===== src/rtl/fifo_256_rd_stream.sv =====
// Drains a standard-mode 256-bit FIFO into a valid/ready stream with m_last every BURST_LEN beats.
// Optional: define FIFO_RD_CNT_EN to add the 32-bit rd_cnt beat counter port.
module fifo_256_rd_stream #(
  parameter int BURST_LEN = 64
) (
  input  logic         clk,
  input  logic         rst,
  input  logic         fifo_rdy,
  input  logic         fifo_empty,
  output logic         fifo_rd_en,
  input  logic [255:0] fifo_dout,
  output logic [255:0] m_data,
  output logic         m_valid,
  input  logic         m_ready,
  output logic         m_last
`ifdef FIFO_RD_CNT_EN
  ,
  output logic [31:0]  rd_cnt
`endif
);

  typedef enum logic {
    WAIT_RDY,
    RUN
  } state_t;

  localparam logic [9:0] LAST_BEAT = 10'(BURST_LEN - 1);

  state_t       state;
  logic [1:0]   occ;
  logic         infl;
  logic [255:0] mem0;
  logic [255:0] mem1;
  logic [9:0]   beat;

  logic         pop;
  logic [1:0]   fill_after;
  logic [255:0] e0;
  logic [255:0] e1;

  // The arriving word counts as buffer content in the cycle it is presented, so an
  // empty buffer forwards fifo_dout directly; this gives the one-cycle first-word latency.
  always_comb begin
    m_valid    = ~rst & ((occ != 2'd0) | infl);
    m_data     = (occ != 2'd0) ? mem0 : fifo_dout;
    pop        = m_valid & m_ready;
    m_last     = m_valid & (beat == LAST_BEAT);
    fill_after = occ + {1'b0, infl} - {1'b0, pop};
    fifo_rd_en = ~rst & (state == RUN) & ~fifo_empty & (fill_after < 2'd2);
    e0 = mem0;
    e1 = mem1;
    case (occ)
      2'd0:    e0 = fifo_dout;
      2'd1:    e1 = fifo_dout;
      default: ;
    endcase
  end

  always_ff @(posedge clk) begin
    if (rst) begin
      state <= WAIT_RDY;
      occ   <= '0;
      infl  <= 1'b0;
      beat  <= '0;
    end else begin
      if (state == WAIT_RDY && fifo_rdy) begin
        state <= RUN;
      end
      infl <= fifo_rd_en;
      occ  <= fill_after;
      if (pop) begin
        beat <= (beat == LAST_BEAT) ? '0 : beat + 10'd1;
      end
    end
  end

  // Ordered entries {e0, e1}; a pop drops e0. At most two remain after any cycle.
  always_ff @(posedge clk) begin
    mem0 <= pop ? e1 : e0;
    mem1 <= e1;
  end

`ifdef FIFO_RD_CNT_EN
  always_ff @(posedge clk) begin
    if (rst) begin
      rd_cnt <= '0;
    end else if (pop) begin
      rd_cnt <= rd_cnt + 32'd1;
    end
  end
`endif

endmodule

===== config.mk =====
export PLATFORM = asap7
export DESIGN_NAME = fifo_256_rd_stream
export DESIGN_NICKNAME = d
export VERILOG_FILES = /design/src/rtl/fifo_256_rd_stream.sv
export SDC_FILE = /design/constraint.sdc
export NUM_CORES = 1
export LEC_CHECK = 0
export BUFFER_PORTS_ARGS = -buffer_cell BUFx4_ASAP7_75t_R
export CORE_ASPECT_RATIO = 0.75
export CORE_MARGIN = 2
export CORE_UTILIZATION = 61
export CORNER = BC
export CTS_CLUSTER_SIZE = 40
export DETAILED_ROUTE_END_ITERATION = 6
export PLACE_DENSITY = 0.86
export SYNTH_ARGS = -nofsm -noshare
export SYNTH_HDL_FRONTEND = slang
export SYNTH_SLANG_ARGS = --single-unit

===== constraint.sdc =====
# times in ps, capacitances in fF
create_clock -name clk -period 565 [get_ports clk]
set_input_delay 0 -clock clk [delete_from_list [all_inputs] [get_ports clk]]
set_output_delay 0 -clock clk [all_outputs]
set_load 5 [all_outputs]

==> metrics.txt, run 1 <==
largest net degree at the start of global routing 131; CP peak stage delay 96 ps; Pins Over Slew Limit 54; commonest non-fill, non-tap cell in the layout BUFx2; post-DP HPWL 5850 um; Fin. Hold Viols 6; Worst Setup Start Kind flip-flop; Ys Warns 1; Initial Utilization 0.618; post-route worst setup slack 128 ps; Syn Area/Cell 0.133 sq um; RSZ-0062 raised after global routing false; pwr dens 11,000 nW/um^2; cell count after synthesis 2,615; P_leak 307 nW; Via Count 35,300; CP Class reg2out; Ant. Diodes 0; post-cts sizing count 0; CP delay by family, top flip-flops; syn_nets 2,876; vias in the first global route 27,400; remaining antenna violation count after routing 0; Via density 7.79; CP bufs+invs 2; Slowest cell on crit path DFFHQNx3; Root Buffer BUFx8; synthesized flop and latch total 526; CTS tree built; Setup Skew 10.9 ps; CP Capture Type output pin; WP data arrival 437 ps; Least-Margin Pin Slew 365 ps; Clock Path Buffers 3; Die H 24.7 um; Max-slew headroom -0.140; final setup fails 0; CP cell instances AND2x6, BUFx6f, NOR2x1, AO21x1, BUFx4; IO Pins 520; Max Fanout on Critical Path 88; max-cap viol count 0; Worst-Skew Late Latency 77 ps; DRT Wirelength 12,900 um; status complete, but fails checks; fmax 2290 MHz; grt total ovfl 0; Placer Congestion 0.560; Peak VDD IR 3930 uV; CTS sink count 526; crit path time final 437 ps; largest area contributor in the netlist DFFHQNx1; Worst-path clk slew 26 ps; global-route usage over all layers 0.140; count of cell types in the netlist 30; worst hold margin -0.730 ps; wire per inst 2.86 um; final setup TNS 0 ps; Syn Std Cell Area 349 sq um; num rows 76; die width 31.6 um; Post-layout nets 4,582; TritonCTS Buffers 26; HP Class in2reg; die area 782 sq um; DRT iter0 DRCs 944; first-pass GRT wire length 14,500 um; Final Cycle Share 0.774; dpl ws 204 ps; Area growth syn-to-layout 43.4%; ratio of cells with drive above 1 in the final layout 0.583; H-tree depth 1; Synth top area share 0.439; Pre-Repair DR Iteration Count 5; synth top area cells DFFHQNx1 44%, AO21x1 12%, OAI21x1 8.6%; drc violations 0; Critical Path RT 565 ps; failing checks hold timing, slew limit; most frequent cells in the layout 1,361 x BUFx2, 525 x DFFHQNx1, 519 x BUFx4; Port-buffer cells 519; core area 565 sq um; Seq/Total Area, Yosys 0.439
[per-stage QoR]
step                      utilization  power, mW  instances  area, sq um
after floorplan                     -       3.76       2615          349
after global placement          0.693       4.06       3130          391
after detailed placement        0.693       4.09       3130          391
after CTS                       0.793       5.20       3811          448
after global routing            0.886       5.60       4528          501
final                           0.886       5.53       4528          501
[registers in the layout, indices dropped and copies added (netlist names)]
name	cells
infl	1
mem0	256
beat	10
occ	2
state	1
mem1	256
[cell families after synthesis]
| logic type | after synthesis | share of synthesized area |
|---|---|---|
| AOI/OAI and AO/OA | 1039 | 0.297 |
| DFF | 526 | 0.439 |
| and+or+nand+nor | 806 | 0.203 |
| xor gates and xnor gates | 3 | 0.00138 |
| buffers and inverters | 241 | 0.0592 |
[synth_stat cells]
| cell type | number |
|---|---|
| AND2x2 | 257 |
| AND2x4 | 1 |
| AND3x1 | 9 |
| AND4x1 | 1 |
| AO21x1 | 466 |
| AO21x2 | 44 |
| AO221x1 | 1 |
| AO31x2 | 3 |
| AOI21x1 | 4 |
| AOI22x1 | 1 |
| BUFx12f | 8 |
| BUFx2 | 131 |
| BUFx3 | 78 |
| BUFx4 | 1 |
| BUFx4f | 5 |
| BUFx6f | 7 |
| DFFHQNx1 | 526 |
| INVx1 | 11 |
| NAND2x1 | 11 |
| NOR2x1 | 253 |
| NOR2x2 | 1 |
| NOR3x1 | 2 |
| OA211x2 | 3 |
| OA21x2 | 259 |
| OAI21x1 | 258 |
| OR2x2 | 3 |
| OR3x1 | 258 |
| OR4x1 | 7 |
| OR5x1 | 3 |
| XNOR2x2 | 3 |
[area by class of cell]
| cell class | count | area, sq um |
|---|---|---|
| Timing Repair Buffer | 1908 | 156 |
| Clock buffer | 39 | 9.67 |
| Sequential cell | 526 | 153 |
| Inverter | 11 | 0.510 |
| Multi-Input combinational cell | 1848 | 175 |
| Tap cell | 191 | 5.57 |
| Clock inverter | 5 | 0.700 |
| Fill cell | 1386 | 64.6 |
[worst paths after layout]
kind	cells past startpoint	from	slack [ps]	endpoint
worst max-delay path	5	occ[0]	128	m_data[93]
worst min-delay path	6	fifo_dout[225]	-0.7	mem1[225]
worst max register to register	5	occ[0]	149	mem0[107]
worst min register to register	1	beat[7]	39	beat[7]
[routing by layer]
layer,global-route usage,up-vias,wire (um)
M1,-,12400,-
M2,0.281,18200,3350
M3,0.309,3909,6920
M4,0.0444,809,1690
M5,0.0415,8,978
M6,0,4,3
M7,0,-,6
[power breakdown]
part	total, mW	switching [mW]	internal [mW]
Sequential	2.47	0.274	2.20
Combinational	2.06	0.940	1.12
Clock	0.993	0.511	0.482
[worst reg2reg max path, stage by stage, from the launching register on]
cell and delay [ps]:
DFFHQNx3 96, BUFx6f 92, OR3x1 173, AO21x1 19
OA21x2 13, BUFx2 15
[timing repair]
| action | CTS | global route |
|---|---|---|
| endpoints found under the hold margin | 526 | 348 |
| hold buffers | 637 | 717 |
| setup endpoints to repair | 0 | 0 |
| setup buffers | 0 | 0 |
No activity file was read; power rests on OpenSTA's default activity.
==> run 2, diff against run 1 <==
ABC_AREA = 1   (was default)
CORE_UTILIZATION = 55   (was 61)
PLACE_DENSITY = 0.79   (was 0.86)
clock period = 451 ps   (was 565 ps; I/O delays follow)
==> metrics.txt, run 2 <==
Max Fanout on Critical Path 80 (was 88); cell count after synthesis 2,306 (was 2,615); Via Count 29,500 (was 35,300); post-route worst setup slack 67.6 ps (was 128 ps); syn_nets 2,567 (was 2,876); Worst-path clk slew 21 ps (was 26 ps); worst hold margin -17.0 ps (was -0.730 ps); remaining antenna violation count after routing 0 (unchanged); Clock Path Buffers 3 (unchanged); RSZ-0062 raised after global routing false (unchanged); dpl ws 156 ps (was 204 ps); first-pass GRT wire length 12,300 um (was 14,500 um); die width 31.4 um (was 31.6 um); pwr dens 15,400 nW/um^2 (was 11,000 nW/um^2); Post-Place Cell Area 359 sq um (was 391 sq um); DRT iter0 DRCs 792 (was 944); Port-buffer cells 519 (unchanged); Syn Area/Cell 0.135 sq um (was 0.133 sq um); Fin. Hold Viols 4 (was 6); final setup TNS 0 ps (unchanged); failing checks hold timing (was hold timing, slew limit); ratio of cells with drive above 1 in the final layout 0.557 (was 0.583); Sequential Power Share 0.425 (was 0.448); CP cell instances NAND2x1, INVx6, BUFx24, NOR2x1, AO21x1, BUFx4 (was AND2x6, BUFx6f, NOR2x1, AO21x1, BUFx4); FILL cells 1,704 (was 1,386); num rows 75 (was 76); max-cap viol count 0 (unchanged); Syn Std Cell Area 311 sq um (was 349 sq um); commonest non-fill, non-tap cell in the layout BUFx2 (unchanged); Pins Over Slew Limit 0 (was 54); crit path time final 383 ps; IO Pins 520 (unchanged); WP data arrival 383 ps (was 437 ps); Post-CTS Repair Setup Buffers 0 (unchanged); top-count cell post-synth AO21x1 (was DFFHQNx1); synth top area cells DFFHQNx1 49%, AO21x1 20%, NOR2x1 15% (was DFFHQNx1 44%, AO21x1 12%, OAI21x1 8.6%); core area 554 sq um (was 565 sq um); CP Capture Type output pin (unchanged); synthesized flop and latch total 526 (unchanged); vias in the first global route 23,400 (was 27,400); HP Class in2reg (unchanged); status complete, but fails checks (unchanged); largest area contributor in the netlist DFFHQNx1 (unchanged); Layout Utilization 0.838 (was 0.886); global-route usage over all layers 0.119 (was 0.140); Ant. Diodes 0 (unchanged); post-DP HPWL 5380 um (was 5850 um); P_leak 279 nW (was 307 nW); Via density 6.99 (was 7.79); switch share 0.308 (was 0.312); Post-layout nets 4,277 (was 4,582); Synth top cells by count 696 x AO21x1, 526 x DFFHQNx1, 524 x NOR2x1 (was 526 x DFFHQNx1, 466 x AO21x1, 259 x OA21x2); Worst Setup Start Kind flip-flop (unchanged); CTS sink count 526 (unchanged); die area 773 sq um (was 782 sq um); fin area 464 sq um (was 501 sq um); CP Class reg2out (unchanged); TritonCTS Buffers 25 (was 26); post-cts sizing count 0 (unchanged); Critical Path RT 451 ps (was 565 ps); Least-Margin Pin Slew 227 ps (was 365 ps); drc violations 0 (unchanged); CTS tree built (unchanged); most frequent cells in the layout 1,295 x BUFx2, 696 x AO21x1, 526 x DFFHQNx1 (was 1,361 x BUFx2, 525 x DFFHQNx1, 519 x BUFx4); CP peak stage delay 61 ps (was 96 ps); Worst-Skew Late Latency 76 ps (was 77 ps); final setup fails 0 (unchanged); Setup Skew 10.2 ps (was 10.9 ps); Slowest cell on crit path DFFHQNx1 (was DFFHQNx3); Synth Flop Type DFFHQNx1 (unchanged); largest net degree at the start of global routing 81 (was 131); Initial Utilization 0.560 (was 0.618); grt total ovfl 0 (unchanged); fraction of registers with async set or reset after synthesis 0 (unchanged); fmax 2610 MHz; Synth top area share 0.494 (was 0.439); Clk pwr share 0.178 (was 0.180); H-tree depth 1 (unchanged); Max-slew headroom 0.290 (was -0.140); Root Buffer BUFx8 (unchanged); Ys Warns 1 (unchanged); Pre-Repair DR Iteration Count 4 (was 5); switching power of the nets 2.20 mW (was 1.72 mW); wire per inst 2.54 um (was 2.86 um); DRT Wirelength 10,700 um (was 12,900 um); Peak VDD IR 9510 uV (was 3930 uV); design internal power 4.94 mW (was 3.80 mW); Seq/Total Area, Yosys 0.494 (was 0.439); Final Cycle Share 0.850; Logic pwr share 0.397 (was 0.373); Die H 24.6 um (was 24.7 um); top flop regs mem0 x256, mem1 x256, beat x10 (unchanged); Placer Congestion 0.567 (was 0.560); Area growth syn-to-layout 49.5% (was 43.4%); count of cell types in the netlist 26 (was 30)
==> run 2: final timing paths <==
| kind | from | end | slack (ps) | cells after the start |
|---|---|---|---|---|
| setup / recovery | occ[0] | m_data[128] | 68 | 6 |
| hold / removal | fifo_dout[138] | mem1[138] | -17 | 5 |
| setup reg to reg | occ[0] | mem0[180] | 138 | 7 |
| hold reg to reg | beat[1] | beat[1] | 46 | 2 |
==> run 2: what timing repair did <==
item                                    4_1_cts  5_1_grt
endpoints found under the hold margin       526      525
hold buffers                                588      704
endpoints found under the setup margin        0        0
==> run 2: stage by stage <==
step | power, mW | std cells
after floorplan | 4.68 | 2306
after global placement | 5.12 | 2885
after detailed placement | 5.15 | 2885
after CTS | 6.75 | 3518
after global routing | 7.26 | 4222
final | 7.14 | 4222
==> run 2: cell families (layout without fill, tap and decap cells) <==
group                     Yosys count  after routing  synth area share
and+or+nand+nor                   811            811             0.231
AOI/OAI and AO/OA                 781            781             0.224
buffers and inverters             185           1913            0.0492
DFF                               526            526             0.494
xor gates and xnor gates            3              3           0.00155
==> run 2: critical path: cells and delay by family (launching register included) <==
kind / cells / cell delay, ps
compound gates: 1 / 18
flops: 1 / 61
buf+inv: 3 / 109
simple gates: 2 / 53
==> run 2: metal layers <==
layer  global-route usage  vias to the layer above  part of all wire  wire [um]
M1                      -                    11000                 -          -
M2                  0.234                    15500              0.28       3000
M3                  0.259                     2431              0.54       5740
M4                 0.0431                      605              0.11       1180
M5                 0.0437                        6             0.072        776
M6                      0                        4           0.00047          5
M7                      0                        -           0.00084          9
==> run 2: power by group through the flow <==
stage / clock network, mW / logic, mW / registers [mW]
5_1_grt: 1.30 / 2.90 / 3.05
4_1_cts: 1.25 / 2.48 / 3.01
6_report: 1.27 / 2.83 / 3.04
2_1_floorplan: 0 / 1.62 / 3.05
3_3_place_gp: 0 / 2.06 / 3.07
3_5_place_dp: 0 / 2.08 / 3.07
==> run 2: area by class of cell <==
| type | count | area [sq um] | area share |
|---|---|---|---|
| Timing Repair Buffer | 1854 | 152 | 0.327 |
| Tap cell | 188 | 5.48 | 0.0118 |
| Clock buffer | 42 | 10.5 | 0.0227 |
| Clock inverter | 3 | 0.277 | 0.000597 |
| Inverter | 14 | 0.714 | 0.00154 |
| Multi-Input combinational cell | 1595 | 142 | 0.306 |
| Sequential cell | 526 | 153 | 0.330 |
==> run 3, diff against run 2 <==
CORE_MARGIN = 1   (was 2)
SKIP_LAST_GASP = 1   (was default)
==> metrics.txt, run 3 (synthesis gave the netlist of run 2 again) <==
IO Pins 520 (unchanged); post-DP HPWL 4990 um (was 5380 um); Power Total 7.08 mW (was 7.14 mW); pwr dens 15,300 nW/um^2 (was 15,400 nW/um^2); Placer Congestion 0.589 (was 0.567); Port-buffer cells 519 (unchanged); first-pass GRT wire length 11,700 um (was 12,300 um); P_leak 278 nW (was 279 nW); die area 665 sq um (was 773 sq um); grt total ovfl 0 (unchanged); Hold Path Sink mem1[106] (was mem1[138]); failing checks hold timing (unchanged); commonest non-fill, non-tap cell in the layout BUFx2 (unchanged); CP cell instances NAND2x1, INVx6, BUFx3, NOR2x1, AO21x1, BUFx4 (was NAND2x1, INVx6, BUFx24, NOR2x1, AO21x1, BUFx4); Root Buffer BUFx8 (unchanged); final setup fails 0 (unchanged); post-route worst setup slack 79.1 ps (was 67.6 ps); Final Cycle Share 0.825 (was 0.850); H-tree depth 1 (unchanged); Die H 22.6 um (was 24.6 um); worst hold margin -15.9 ps (was -17.0 ps); Worst-Skew Late Latency 75 ps (was 76 ps); Pins Over Slew Limit 0 (unchanged); Post-CTS Repair Setup Buffers 0 (unchanged); max-cap viol count 0 (unchanged); Hold Startpoint fifo_dout[106] (was fifo_dout[138]); global-route usage over all layers 0.133 (was 0.119); Via density 6.96 (was 6.99); Critical Path RT 451 ps (about the same); non-filler instance count after layout 4,208 (was 4,222); vias in the first global route 23,500 (was 23,400); CTS sink count 526 (unchanged); final setup TNS 0 ps (unchanged); CP Class reg2out (unchanged); wire per inst 2.39 um (was 2.54 um); Slowest cell on crit path DFFHQNx1 (unchanged); ratio of cells with drive above 1 in the final layout 0.555 (was 0.557); die width 29.4 um (was 31.4 um); status complete, but fails checks (unchanged); Worst path depth 6 (unchanged); CTS tree built (unchanged); Max Fanout on Critical Path 107 (was 80); worst reg2reg path depth 6 (was 7); Ant. Diodes 0 (unchanged); remaining antenna violation count after routing 0 (unchanged); fin area 463 sq um (was 464 sq um); grt peak-use layer M3 (unchanged); HP Class in2reg (unchanged); Worst-path clk slew 23 ps (was 21 ps); DRT iter0 DRCs 649 (was 792); RSZ-0062 raised after global routing false (unchanged); Setup Skew 9.28 ps (was 10.2 ps); M3 GRT Util 0.283 (was 0.259); top flop regs mem0 x256, mem1 x256, beat x10 (unchanged); drc violations 0 (unchanged); most frequent cells in the layout 1,289 x BUFx2, 696 x AO21x1, 526 x DFFHQNx1 (was 1,295 x BUFx2, 696 x AO21x1, 526 x DFFHQNx1); largest net degree at the start of global routing 108 (was 81); CTS Hold Bufs 585 (was 588); Placed Cells 2,877 (was 2,885); CP Capture Type output pin (unchanged); Hold Path Depth 5 (unchanged); CP delay by family, top buffers and inverters (unchanged); Post-Place Cell Area 358 sq um (was 359 sq um); Max-slew headroom 0.0657 (was 0.290); fmax 2690 MHz (was 2610 MHz); WP data arrival 372 ps (was 383 ps); num rows 75 (unchanged); CP peak stage delay 62 ps (was 61 ps); TritonCTS Buffers 25 (unchanged); dpl ws 172 ps (was 156 ps); Post-layout nets 4,264 (was 4,277); core area 554 sq um (unchanged); Fin. Hold Viols 12 (was 4); FILL cells 1,840 (was 1,704); post-cts sizing count 0 (unchanged); Pre-Repair DR Iteration Count 4 (unchanged); Least-Margin Pin Slew 299 ps (was 227 ps); reg2reg start occ[0] (unchanged); Area growth syn-to-layout 49.0% (was 49.5%); RR Endpoint mem0[55] (was mem0[180]); Initial Utilization 0.560 (unchanged); Layout Utilization 0.835 (was 0.838); Clock Path Buffers 3 (unchanged); Peak VDD IR 10,600 uV (was 9510 uV); Via Count 29,300 (was 29,500); grt M4 use 0.0425 (was 0.0431); CP bufs+invs 3 (unchanged); crit path time final 372 ps (was 383 ps); grt M2 use 0.275 (was 0.234); DRT Wirelength 10,100 um (was 10,700 um); Worst Setup Start Kind flip-flop (unchanged); Reg2Reg Setup Slack 104 ps (was 138 ps)
-- run 3: layout make-up --
type,instances,area (sq um),share of cell area
inverter,14,0.714,0.00154
clock buffer,38,10.0,0.0216
clock inverter,6,0.437,0.000945
sequential,526,153,0.331
tap,188,5.48,0.0118
timing repair buffer,1841,151,0.326
multi-input combinational,1595,142,0.307
-- run 3: routing by layer --
layer | routed length, um | up-vias
M1 | - | 10900
M4 | 1060 | 570
M2 | 2920 | 15300
M6 | 0 | 0
M3 | 5410 | 2441
M5 | 665 | 2
M7 | 0 | -
-- run 3: worst max path at each step --
stage	start	end	slack, ps
after detailed placement	occ[0]	mem0[86]	172
after global routing	occ[0]	m_data[111]	71
after floorplan	occ[1]	mem0[100]	259
final	occ[0]	m_data[111]	79
after CTS	occ[0]	m_data[71]	103
after global placement	occ[0]	occ[0]	178
-- run 3: power breakdown --
| part | leakage (nW) | internal, mW | total (mW) | switching (mW) |
|---|---|---|---|---|
| combinational | 186 | 1.52 | 2.80 | 1.28 |
| clock | 10.1 | 0.626 | 1.24 | 0.615 |
| sequential | 81.6 | 2.75 | 3.03 | 0.279 |
-- run 3: tightest hold or removal path: cells and delay by family --
family / cells / cell delay (ps)
compound gates: 1 / 17
buf+inv: 4 / 56
